===== config.mk =====
export PLATFORM = asap7
export DESIGN_NAME = timer_prescaler
export DESIGN_NICKNAME = d
export VERILOG_FILES = /design/src/rtl/timer_prescaler.sv
export SDC_FILE = /design/constraint.sdc
export NUM_CORES = 1
export LEC_CHECK = 0
export BUFFER_PORTS_ARGS = -buffer_cell BUFx2_ASAP7_75t_R
export CORE_UTILIZATION = 55
export CORNER = BC
export DETAILED_ROUTE_END_ITERATION = 10
export HOLD_SLACK_MARGIN = 5.0
export PLACE_DENSITY = 0.92
export SYNTH_ARGS = -nofsm -noshare
export SYNTH_HDL_FRONTEND = slang
export SYNTH_SLANG_ARGS = --single-unit

===== constraint.sdc =====
# times in ps, capacitances in fF
create_clock -name clk -period 320 [get_ports clk]
set_input_delay 64 -clock clk [delete_from_list [all_inputs] [get_ports clk]]
set_output_delay 64 -clock clk [all_outputs]
set_load 1 [all_outputs]

===== src/rtl/timer_prescaler.sv =====
// timer_prescaler: count-enable generator for the main timer counter (power-of-two / linear divide, shadow limit, debug halt).
// Latency: count_en is combinational off the registered counter/limit; halt_ack follows halt_req by one cycle.
// Backpressure: none; halt_req freezes the prescale counter and masks count_en in the same cycle.
module timer_prescaler #(
  parameter int CNT_W = 8
) (
  input  logic             clk,
  input  logic             rst_n,
  input  logic             i_timer_en,
  input  logic             i_div_en,
  input  logic             i_div_mode,
  input  logic [CNT_W-1:0] i_div_val,
  input  logic             i_halt_req,
  output logic             o_count_en,
  output logic             o_halt_ack,
  output logic [CNT_W-1:0] o_div_cnt
);

  typedef enum logic [1:0] {
    ST_IDLE = 2'd0,
    ST_RUN  = 2'd1,
    ST_HALT = 2'd2
  } state_t;

  state_t           r_state;
  state_t           w_state_nxt;
  logic [CNT_W-1:0] r_div_cnt;
  logic [CNT_W-1:0] r_lim_q;
  logic [CNT_W-1:0] w_lim_next;
  logic [CNT_W-1:0] w_pow2_lim;
  logic [32:0]      w_val_ext;
  logic             w_idle_load;
  logic             w_at_lim;
  logic             w_wrap;

  // Widened so the shift amount can be compared against CNT_W even when CNT_W=32.
  assign w_val_ext   = 33'(i_div_val);
  assign w_idle_load = !i_timer_en || !i_div_en;
  assign w_at_lim    = (r_div_cnt == r_lim_q);
  // A wrap is the cycle the counter actually returns to 0 from the limit; a halted
  // cycle sitting on the limit is not a wrap, so the new limit lands with the new period.
  assign w_wrap      = i_timer_en && i_div_en && !i_halt_req && w_at_lim;

  // Power-of-two limit: bit k set when k < div_val, which is (1<<div_val)-1 and saturates to all-ones.
  always_comb begin
    w_pow2_lim = '0;
    for (int k = 0; k < CNT_W; k++) begin
      w_pow2_lim[k] = (33'(k) < w_val_ext);
    end
  end

  // Limit decode selected by divide mode.
  always_comb begin
    w_lim_next = i_div_mode ? i_div_val : w_pow2_lim;
  end

  // Shadow limit: reload only while idle or on a wrap so a period is never cut short or stretched.
  always_ff @(posedge clk or negedge rst_n) begin
    if (!rst_n) begin
      r_lim_q <= '0;
    end else if (w_idle_load || w_wrap) begin
      r_lim_q <= w_lim_next;
    end
  end

  // Prescale counter: clear when disabled, freeze on halt, wrap at the shadow limit.
  always_ff @(posedge clk or negedge rst_n) begin
    if (!rst_n) begin
      r_div_cnt <= '0;
    end else if (w_idle_load) begin
      r_div_cnt <= '0;
    end else if (i_halt_req) begin
      r_div_cnt <= r_div_cnt;
    end else if (w_at_lim) begin
      r_div_cnt <= '0;
    end else begin
      r_div_cnt <= r_div_cnt + 1'b1;
    end
  end

  // State register for the debug-halt handshake.
  always_ff @(posedge clk or negedge rst_n) begin
    if (!rst_n) begin
      r_state <= ST_IDLE;
    end else begin
      r_state <= w_state_nxt;
    end
  end

  // Next-state logic; dropping timer_en returns to IDLE from any state.
  always_comb begin
    w_state_nxt = r_state;
    if (!i_timer_en) begin
      w_state_nxt = ST_IDLE;
    end else begin
      case (r_state)
        ST_IDLE: w_state_nxt = i_halt_req ? ST_HALT : ST_RUN;
        ST_RUN:  if (i_halt_req) w_state_nxt = ST_HALT;
        ST_HALT: if (!i_halt_req) w_state_nxt = ST_RUN;
        default: w_state_nxt = ST_IDLE;
      endcase
    end
  end

  // Outputs; count_en is gated by rst_n because the reset limit of 0 would otherwise strobe during reset.
  always_comb begin
    o_halt_ack = (r_state == ST_HALT);
    o_count_en = rst_n && i_timer_en && !i_halt_req &&
                 (!i_div_en || (r_lim_q == '0) || w_at_lim);
  end

  assign o_div_cnt = r_div_cnt;

endmodule


==> run_results.csv, run 1 <==
group,metric,value,unit
floorplanning,design.portCount,24,
setup_path,launching_element_type_of_the_critical_path,"flip-flop",
synthesis,ys_ff_latch,18,
layout,stdcell_count,190,
synthesis,synth.top_cell.area_share,0.4098,
synthesis,post_synthesis_share_of_cell_area_spent_on_and_or_nand_and_nor_gates,0.2023,
layout,final_layout_size_suffix_gt1_frac,0.3600,
timing,final-max-slew-violation-count,0,
setup_path,cp-end-kind,"primary output",
clocking,cts_hold_buffers,0,
synthesis,synth_async_sr_flop_share,1.000,
global_route,grt_pass1_vias,1134,
timing,setup_tns_final,0,ps
layout,num-fill-cells,137,
layout,n_antenna_cell,0,
timing,timing.final.hold_violations,0,
routing,count_of_routing_violations_after_the_opening_detailed_route_iteration,55,
layout,syn2layout_area_growth,20.84,%
routing,drt_pass1_iterations,2,
setup_path,timing.critical_path.fanout_max,6,
synthesis,synthDistinctLibCells,31,
power_and_ir_drop,power_leakage,9.657,nW
setup_path,critPathKind,"flip-flop to primary output",
synthesis,synth_sequential_area_ratio,0.4098,
clocking,tritoncts.num_buffers,3,
clocking,post_cts_resize_count,0,
setup_path,timing.rr.end,"r_lim_q[4]$_DFFE_PN0P_",
clocking,h-tree-depth,1,
placed_design,detailed_place_hpwl,244.3,um
clocking,path_clk_slew,22,ps
clocking,post-cts-setup-buffer-count,0,
floorplanning,die_h,7.502,um
setup_path,r2r.worst_path.cells,5,
routing,m4_wirelength,26,um
synthesis,synth_ff_type,"DFFASRHQNx1",
synthesis,synth_cells,110,
routing,routed_via_density,6.000,
placed_design,numPortBuffers,23,
clocking,tritoncts_clock_tree,"built",
routing,drc,0,
routing,drt-total-wl,292,um
routing,vias,1140,
placed_design,gp_congestion,0.4843,
synthesis,avg_cell_area_syn,0.1514,sq um
global_route,grt_max_degree,20,
hold_path,min_path_type,"input port to asynchronous set/reset pin",
routing,wire_per_inst,1.537,um
routing,top_signal_layer_used,"M5",
setup_path,regToRegStartpoint,"o_div_cnt[0]$_DFFE_PN0P_",
run,drv.max_cap_violation_count,0,
global_route,wire_length_of_the_first_global_routing_pass,485,um
synthesis,ys_warn_count,1,
synthesis,synth_most_common_cell,"DFFASRHQNx1",
synthesis,synth_compound_gate_area_share,0.2084,
placed_design,dp.cells,186,
clocking,cts.path.max_buffers,2,
synthesis,synth_adder_area_share,0,
global_route,globalRouteTotalUtil,0.06637,
setup_path,timing.reg2reg.setup_slack,100,ps
floorplanning,initial_utilization,0.5653,
power_and_ir_drop,max-vdd-ir-drop,3.689,mV
setup_path,critPathArrivalTime,202,ps
global_route,globalRoute.totalOverflow,0,
clocking,worstSkewPairLatency,33,ps
timing,final.period_utilization,0.8306,
synthesis,synthDominantAreaCellType,"DFFASRHQNx1",
floorplanning,die_width,7.502,um
floorplanning,fp-row-count,20,
floorplanning,core_region_area,29.45,sq um
routing,drt-m2-wl,96,um
synthesis,synth_comb_area_leader,"compound AO/OA/AOI/OAI gates",
timing,timing.clock.skew,2.905,ps
timing,finalSetupViolCount,0,
timing,max_clk_rate,3762,MHz
clocking,cts-root-buf,"BUFx2",
synthesis,fraction_of_synthesized_cell_area_in_xor_and_xnor_cells,0.1068,
synthesis,synth.top_cells.by_area,"DFFASRHQNx1, XNOR2x2, AOI22x1",
power_and_ir_drop,cellPowerDensity,8093,mW/mm^2
synthesis,post_synthesis_instance_area,16.65,sq um
timing,slew_headroom,0.8143,
run_status,run_status,"complete, no violations",
timing,min_period,265.8,ps
routing,wl_m3,157,um
timing,grt_setup_unrepaired,"no",
routing,drtAntennaViolNets,0,
clocking,cts.sinks,18,
timing,worst_slew_pin_slew,59.42,ps
setup_path,worstPathRequired,256,ps
layout,layout.nets,165,
synthesis,synth_commonest_cells,"DFFASRHQNx1, INVx1, XNOR2x2",
floorplanning,dieArea,56.28,sq um
## power by group
part | switching [mW] | internal [mW]
registers | 0.00640 | 0.0663
clock network | 0.0259 | 0.0267
logic | 0.0192 | 0.0183
## routing by layer
metal | global-route usage | vias up
M1 | - | 448
M2 | 0.1236 | 621
M3 | 0.1463 | 60
M4 | 0.01958 | 11
M5 | 0.03333 | 0
M6 | 0 | 0
M7 | 0 | -
## cell families after synthesis
group,count (synthesis)
buf+inv,19
other cells,1
flops,18
xor+xnor,11
compound gates,27
simple gates,34
## worst max-delay path by stage
stage	start	depth (start not counted)	endpoint	slack, ps
after floorplan	o_div_cnt[0]$_DFFE_PN0P_	4	o_count_en	111
after CTS	o_div_cnt[0]$_DFFE_PN0P_	5	o_count_en	53
after global placement	o_div_cnt[0]$_DFFE_PN0P_	5	o_count_en	96
after detailed placement	o_div_cnt[0]$_DFFE_PN0P_	5	o_count_en	92
after global routing	o_div_cnt[0]$_DFFE_PN0P_	5	o_count_en	47
final	o_div_cnt[0]$_DFFE_PN0P_	5	o_count_en	54
## cell type report
cell class / count / area [sq um] / share of cell area
Tap cell: 40 / 1.166 / 0.05797
Clock buffer: 4 / 0.3937 / 0.01957
Multi-Input combinational cell: 72 / 8.617 / 0.4283
Inverter: 15 / 0.6561 / 0.03261
Timing Repair Buffer: 23 / 1.677 / 0.08333
Tie cell: 18 / 0.7873 / 0.03913
Sequential cell: 18 / 6.823 / 0.3391
## worst max-delay path, stage by stage, from the launching register on
cell and delay, ps:
DFFASRHQNx1 60, XNOR2x2 26, AND4x1 24, AO221x1 23
AND4x1 22, BUFx2 14
## sequential cells by signal, summed over array words and instances, names as in the netlist
signal     flops
o_div_cnt      8
r_lim_q        8
r_state        2
## placed cells by master (no fill, tap or decap), drive strengths merged
cell	n
OR2	2
AO22	1
OA211	3
NAND2	2
BUF	27
AOI211	4
OR4	4
DFFASRHQN	18
NOR2	1
OR3	4
OR5	1
AOI21	1
AND3	7
TIEHI	18
INV	15
AOI22	6
AND4	6
AO221	1
AO21	4
OAI21	5
OA21	2
AND2	6
XNOR2	11
NOR3	1
## metrics by stage
stage	power, mW	hold slack, ps	util	setup WS [ps]	area (sq um)
after detailed placement	0.1121	43.35	0.6698	92.05	19.73
after global routing	0.1678	33.47	0.6832	47.39	20.12
final	0.1628	33.64	0.6832	54.20	20.12
after CTS	0.1631	34.91	0.6832	52.98	20.12
after global placement	0.1112	42.45	0.6698	96.14	19.73
after floorplan	0.1033	40.32	-	110.6	17.39
Note: power is estimated with default switching activity, not from simulation.
==> run 2, diff against run 1 <==
--- a/config.mk
+++ b/config.mk
@@ -5,12 +5,13 @@
 export SDC_FILE = /design/constraint.sdc
 export NUM_CORES = 1
 export LEC_CHECK = 0
+export ABC_AREA = 1
 export BUFFER_PORTS_ARGS = -buffer_cell BUFx2_ASAP7_75t_R
-export CORE_UTILIZATION = 55
+export CORE_UTILIZATION = 52
 export CORNER = BC
 export DETAILED_ROUTE_END_ITERATION = 10
 export HOLD_SLACK_MARGIN = 5.0
-export PLACE_DENSITY = 0.92
+export PLACE_DENSITY = 0.9
 export SYNTH_ARGS = -nofsm -noshare
 export SYNTH_HDL_FRONTEND = slang
 export SYNTH_SLANG_ARGS = --single-unit
==> constraint.sdc (replaced) <==
# times in ps, capacitances in fF
create_clock -name clk -period 230 [get_ports clk]
set_input_delay 46 -clock clk [delete_from_list [all_inputs] [get_ports clk]]
set_output_delay 46 -clock clk [all_outputs]
set_load 1 [all_outputs]
==> run 2 against run 1 <==
  * Critical path depth is 1 higher
  * Non-clock buffer count is 16 higher
  * Core utilization is 0.67 points lower
  * Register-to-register slack worse by 67 ps
  * Area after synthesis is 34% higher
  * Sequential share of layout area is 8.8 points lower
  * Clock skew is 0.46 ps lower
  * Sequential power is 43% higher
  * Critical path type unchanged
==> run_results.csv, run 2 <==
group,metric,value,unit
synthesis,synthDominantAreaCellType,"DFFASRHQNx1",
setup_path,r2r.worst_path.cells,9,
setup_path,timing.reg2reg.setup_slack,33,ps
setup_path,critical-path-slowest-cell,"DFFASRHQNx1",
synthesis,synth_async_sr_flop_share,1.000,
placed_design,dp.cells,252,
power_and_ir_drop,power_leakage,15.51,nW
global_route,globalRoute.totalOverflow,0,
routing,drc,0,
timing,slew_headroom,0.7528,
layout,syn2layout_area_growth,22.35,%
floorplanning,die_width,8.541,um
layout,num-fill-cells,204,
power_and_ir_drop,switching_share_of_power,0.3642,
run,drv.max_cap_violation_count,0,
setup_path,crit_cells,6,
clocking,cts-root-buf,"BUFx2",
setup_path,critPathKind,"flip-flop to primary output",
timing,worst_slew_pin_slew,79.09,ps
synthesis,synth.top_cell.area_share,0.3067,
routing,drtAntennaViolNets,0,
setup_path,endpoint,"o_count_en",
synthesis,synth_adder_area_share,0,
layout,layout.nets,238,
setup_path,startpoint,"o_div_cnt[4]$_DFFE_PN0P_",
synthesis,synth_sequential_area_ratio,0.3067,
routing,count_of_routing_violations_after_the_opening_detailed_route_iteration,6,
power_and_ir_drop,clock_power_share,0.262,
clocking,cts_hold_buffers,0,
global_route,wire_length_of_the_first_global_routing_pass,559,um
synthesis,fraction_of_synthesized_cell_area_in_xor_and_xnor_cells,0.1527,
placed_design,gp_congestion,0.5210,
setup_path,cp-end-kind,"primary output",
routing,drt-total-wl,347,um
timing,timing.clock.skew,2.446,ps
synthesis,synth.top_cells.by_area,"DFFASRHQNx1, NAND2x1, XOR2x2",
setup_path,timing.critical_path.fanout_max,4,
synthesis,synth_cells,168,
floorplanning,die_h,8.541,um
timing,finalSetupViolCount,0,
routing,wire_per_inst,1.290,um
synthesis,ys_ff_latch,18,
run_status,run_status,"complete, no violations",
routing,drt_pass1_iterations,2,
timing,layout_setup_ws,4.963,ps
layout,mostFrequentLayoutCell,"NAND2x1",
routing,vias,1440,
global_route,grt_max_degree,19,
power_and_ir_drop,cellPowerDensity,10510,mW/mm^2
global_route,globalRouteTotalUtil,0.06179,
layout,stdcell_count,269,
clocking,tritoncts_clock_tree,"built",
power_and_ir_drop,share_seq_of_total_power,0.364,
floorplanning,design.portCount,24,
setup_path,critical_path.cell_chain,"XOR2x2 -> NOR2x1 -> NAND2x1 -> OAI21x1 -> AND3x1 -> BUFx2",
routing,drt-m2-wl,117,um
floorplanning,core_region_area,40.24,sq um
layout,final_cell_mix,"NAND2x1, INVx1, BUFx2, NOR2x1",
setup_path,timing.rr.end,"r_lim_q[3]$_DFFE_PN0P_",
synthesis,ys_warn_count,1,
synthesis,post_synthesis_share_of_cell_area_spent_on_and_or_nand_and_nor_gates,0.3303,
routing,m4_wirelength,32,um
layout,regArea,6.823,sq um
setup_path,critical_path_buf_inv_count,1,
routing,wl_m3,187,um
timing,final-max-slew-violation-count,0,
synthesis,post_synthesis_instance_area,22.25,sq um
routing,top_signal_layer_used,"M5",
synthesis,synthDistinctLibCells,24,
setup_path,launching_element_type_of_the_critical_path,"flip-flop",
layout,area_of_the_multi_input_gates,13.59,sq um
global_route,grt_pass1_vias,1407,
placed_design,detailed_place_hpwl,270.9,um
setup_path,critPathArrivalTime,179,ps
synthesis,synth_most_common_cell,"NAND2x1",
synthesis,synth_commonest_cells,"NAND2x1, INVx1, NOR2x1, DFFASRHQNx1, OAI21x1",
routing,routed_via_density,5.353,
timing,max_clk_rate,4444,MHz
clocking,cts.sinks,18,
setup_path,worstPathRequired,184,ps
clocking,path_clk_slew,24,ps
clocking,h-tree-depth,1,
placed_design,preCtsSetupSlack,36.57,ps
power_and_ir_drop,cellInternalPower,0.1818,mW
placed_design,numPortBuffers,23,
power_and_ir_drop,max-vdd-ir-drop,3.634,mV
layout,n_antenna_cell,0,
synthesis,synth_comb_area_leader,"simple AND/OR/NAND/NOR gates",
hold_path,min_path_type,"input port to asynchronous set/reset pin",
layout,final_layout_size_suffix_gt1_frac,0.3139,
clocking,cts.path.max_buffers,2,
power_and_ir_drop,total_switching_power,0.1042,mW
synthesis,avg_cell_area_syn,0.1324,sq um
setup_path,path_delay_family,"flip-flops",
clocking,worstSkewPairLatency,33,ps
floorplanning,dieArea,72.95,sq um
setup_path,worst_stage_delay_on_the_critical_path,55,ps
timing,min_period,225.0,ps
floorplanning,fp-row-count,23,
floorplanning,initial_utilization,0.5529,
synthesis,synth_compound_gate_area_share,0.1278,
timing,final.period_utilization,0.9784,
power_and_ir_drop,comb_power_share,0.374,
synthesis,synth_ff_type,"DFFASRHQNx1",
setup_path,regToRegStartpoint,"r_lim_q[4]$_DFFE_PN0P_",
timing,timing.final.hold_violations,0,
clocking,tritoncts.num_buffers,3,
## run 2: kinds of logic after synthesis
kind of cell,count (synthesis)
buffers and inverters,32
AO/OA/AOI/OAI,24
AND/OR/NAND/NOR,72
other,1
flip-flops,18
XOR/XNOR,21
## run 2: layout make-up
type / count / share of cell area
Timing Repair Buffer: 39 / 0.1130
Tie cell: 18 / 0.02892
Tap cell: 46 / 0.04928
Multi-Input combinational cell: 117 / 0.4992
Inverter: 27 / 0.04446
Clock buffer: 4 / 0.01446
Sequential cell: 18 / 0.2507
## run 2: worst min-delay path by stage
stage	start	to	slack, ps	depth (start not counted)
floorplan	rst_n	o_div_cnt[0]$_DFFE_PN0P_	29	0
global placement	r_state[0]$_DFFE_PN0P_	r_state[0]$_DFFE_PN0P_	50	1
detailed placement	r_state[0]$_DFFE_PN0P_	r_state[0]$_DFFE_PN0P_	50	1
CTS	rst_n	o_div_cnt[3]$_DFFE_PN0P_	25	2
global route	rst_n	o_div_cnt[3]$_DFFE_PN0P_	25	2
finish	rst_n	o_div_cnt[3]$_DFFE_PN0P_	25	2
## run 2: power by group through the flow
stage	Combinational [mW]	Clock (mW)	Sequential, mW
2_1_floorplan	0.0870	0	0.107
3_3_place_gp	0.0989	0	0.109
3_5_place_dp	0.0996	0	0.109
4_1_cts	0.104	0.0757	0.105
5_1_grt	0.112	0.0780	0.105
6_report	0.107	0.0749	0.104
## run 2: metrics by stage
stage          power (mW)  TNS [ps]  hold slack, ps    util  instance area [sq um]
2_1_floorplan      0.1937         0           29.10       -                  22.99
3_3_place_gp       0.2078         0           50.29  0.6384                  25.69
3_5_place_dp       0.2089         0           49.58  0.6384                  25.69
4_1_cts            0.2844         0           25.29  0.6525                  26.26
5_1_grt            0.2944   -0.1383           24.70  0.6764                  27.22
6_report           0.2860         0           24.59  0.6764                  27.22
## run 2: layer usage
metal	global-route usage	vias to the layer above
M7	0	-
M6	0	0
M5	0.02170	0
M4	0.01714	9
M3	0.1446	48
M2	0.1145	774
M1	-	609
## run 2: repair_timing
action                     4_1_cts  5_1_grt
setup buffers                    2       11
gates resized for setup          0        0
setup endpoints to repair        1        1
gates cloned                     0        0
==> run 3, diff against run 2 <==
==> config.mk (replaced) <==
export PLATFORM = asap7
export DESIGN_NAME = timer_prescaler
export DESIGN_NICKNAME = d
export VERILOG_FILES = /design/src/rtl/timer_prescaler.sv
export SDC_FILE = /design/constraint.sdc
export NUM_CORES = 1
export LEC_CHECK = 0
export ABC_AREA = 0
export CORE_UTILIZATION = 55
export CORNER = BC
export DETAILED_ROUTE_END_ITERATION = 10
export DONT_BUFFER_PORTS = 1
export HOLD_SLACK_MARGIN = 5.0
export PLACE_DENSITY = 0.88
export SYNTH_ARGS = -nofsm -noshare
export SYNTH_HDL_FRONTEND = slang
export SYNTH_SLANG_ARGS = --single-unit
==> run 3 against run 2 <==
  * Largest cell class unchanged
  * Design area down 29%
  * Non-clock buffer count down 27
  * Critical endpoint unchanged
  * Fmax down 0.26%
  * First-iteration DRC count rose to 3.0 times the previous value
  * Sequential power down 4%
  * Die area down 23%
  * Clock skew up 0.25 ps
==> run_results.csv, run 3 (synthesis gave the netlist of run 1 again) <==
group,metric,value,unit
layout,final_area,19.30,sq um
setup_path,startpoint,"r_lim_q[5]$_DFFE_PN0P_",
routing,m4_wirelength,35,um
setup_path,timing.rr.end,"o_div_cnt[7]$_DFFE_PN0P_",
routing,wire_per_inst,1.640,um
timing,min_period,225.6,ps
routing,count_of_routing_violations_after_the_opening_detailed_route_iteration,18,
setup_path,critPathKind,"flip-flop to primary output",
setup_path,cp-end-kind,"primary output",
setup_path,r2r.worst_path.cells,6,
timing,final-max-slew-violation-count,0,
timing,timing.clock.skew,2.697,ps
global_route,globalRouteTotalUtil,0.06560,
floorplanning,design.portCount,24,
placed_design,place_area,18.14,sq um
global_route,wire_length_of_the_first_global_routing_pass,474,um
layout,regArea,6.823,sq um
clocking,post_cts_resize_count,0,
setup_path,critical_path.cell_chain,"XNOR2x2 -> AND4x1 -> AO221x1 -> AND4x1",
timing,slew_headroom,0.8211,
routing,drt_pass1_iterations,2,
placed_design,gp_congestion,0.4967,
setup_path,regToRegStartpoint,"o_div_cnt[0]$_DFFE_PN0P_",
timing,finalSetupViolCount,0,
floorplanning,core_region_area,29.45,sq um
setup_path,critical_path.most_common_cell,"AND4x1",
setup_path,endpoint,"o_count_en",
floorplanning,fp-row-count,20,
clocking,cts.sinks,18,
setup_path,path_delay_family,"flip-flops",
floorplanning,die_h,7.502,um
setup_path,timing.reg2reg.setup_slack,33,ps
routing,drc,0,
floorplanning,initial_utilization,0.5653,
timing,setup_tns_final,0,ps
clocking,path_clk_slew,21,ps
setup_path,timing.critical_path.fanout_max,3,
clocking,h-tree-depth,1,
layout,final_layout_size_suffix_gt1_frac,0.3043,
routing,wl_m3,145,um
floorplanning,die_width,7.502,um
placed_design,numPortBuffers,0,
hold_path,min_path_type,"input port to flip-flop",
setup_path,crit_cells,4,
setup_path,worst_stage_delay_on_the_critical_path,54,ps
timing,grt_setup_unrepaired,"no",
layout,layout.nets,154,
clocking,cts-root-buf,"BUFx2",
routing,drt-total-wl,292,um
clocking,tritoncts.num_buffers,3,
power_and_ir_drop,max-vdd-ir-drop,5.389,mV
setup_path,critical-path-slowest-cell,"DFFASRHQNx1",
run_status,run_status,"complete, no violations",
timing,worst_slew_pin_slew,57.26,ps
setup_path,launching_element_type_of_the_critical_path,"flip-flop",
clocking,worstSkewPairLatency,33,ps
setup_path,critical_path_buf_inv_count,0,
global_route,grt_pass1_vias,1043,
timing,final.period_utilization,0.9810,
routing,drt-m2-wl,95,um
routing,routed_via_density,6.287,
layout,syn2layout_area_growth,15.94,%
setup_path,critPathArrivalTime,180,ps
layout,n_antenna_cell,0,
power_and_ir_drop,cellPowerDensity,10480,mW/mm^2
setup_path,worstPathRequired,184,ps
global_route,globalRoute.totalOverflow,0,
placed_design,detailed_place_hpwl,220.1,um
layout,final_cell_mix,"DFFASRHQNx1, TIEHIx1, INVx1, BUFx3, XNOR2x2",
routing,drtAntennaViolNets,0,
layout,num-fill-cells,138,
clocking,tritoncts_clock_tree,"built",
timing,timing.final.hold_violations,0,
global_route,grt_max_degree,19,
power_and_ir_drop,power_leakage,9.586,nW
timing,max_clk_rate,4432,MHz
floorplanning,dieArea,56.28,sq um
routing,vias,1119,
run,drv.max_cap_violation_count,0,
clocking,cts.path.max_buffers,2,
layout,area_of_the_multi_input_gates,8.617,sq um
[run 3: repair_timing]
| item | in CTS | in global routing |
|---|---|---|
| endpoints found under the hold margin | 18 | 0 |
| gates cloned | 0 | 0 |
| setup endpoints to repair | 1 | 1 |
| setup buffers | 4 | 6 |
| hold buffers | 1 | 0 |
[run 3: metrics by stage]
stage               utilization  total power, mW  worst slack, ps  cells  hold slack [ps]
floorplan                     -           0.1438            38.62    127            29.10
global placement         0.6158           0.1440            35.27    164            29.50
detailed placement       0.6158           0.1449            33.59    164            29.50
CTS                      0.6376           0.1983           0.4991    172            13.17
global route             0.6554           0.2085          0.01552    178            12.23
finish                   0.6554           0.2023            4.378    178            12.91
[run 3: metal layers]
metal  vias to the layer above  GRT usage  share of wire
M1                         425          -              -
M2                         606     0.1322           0.33
M3                          74     0.1282           0.50
M4                          14    0.02611           0.12
M5                           0    0.03704          0.048
M6                           0          0              0
M7                           -          0              0
[run 3: power breakdown]
part           internal (mW)  switching (mW)
combinational         0.0254          0.0254
sequential            0.0923         0.00719
clock                 0.0179          0.0342
total                  0.136          0.0667
[run 3: layout make-up]
class	instances	area share
multi-input cells	72	0.4464
repair buffers	12	0.05363
well taps	40	0.06042
clock buffers	3	0.01133
flip-flops and latches	18	0.3535
tie cells	18	0.04079
inverters	15	0.03399
[run 3: worst min path at each step]
| stage | from | endpoint | cells past startpoint |
|---|---|---|---|
| 2_1_floorplan | rst_n | o_div_cnt[0]$_DFFE_PN0P_ | 0 |
| 3_3_place_gp | rst_n | r_state[1]$_DFFE_PN0P_ | 0 |
| 3_5_place_dp | rst_n | o_div_cnt[2]$_DFFE_PN0P_ | 0 |
| 4_1_cts | i_div_val[7] | r_lim_q[7]$_DFFE_PN0P_ | 2 |
| 5_1_grt | i_div_val[7] | r_lim_q[7]$_DFFE_PN0P_ | 2 |
| 6_report | i_div_val[7] | r_lim_q[7]$_DFFE_PN0P_ | 2 |
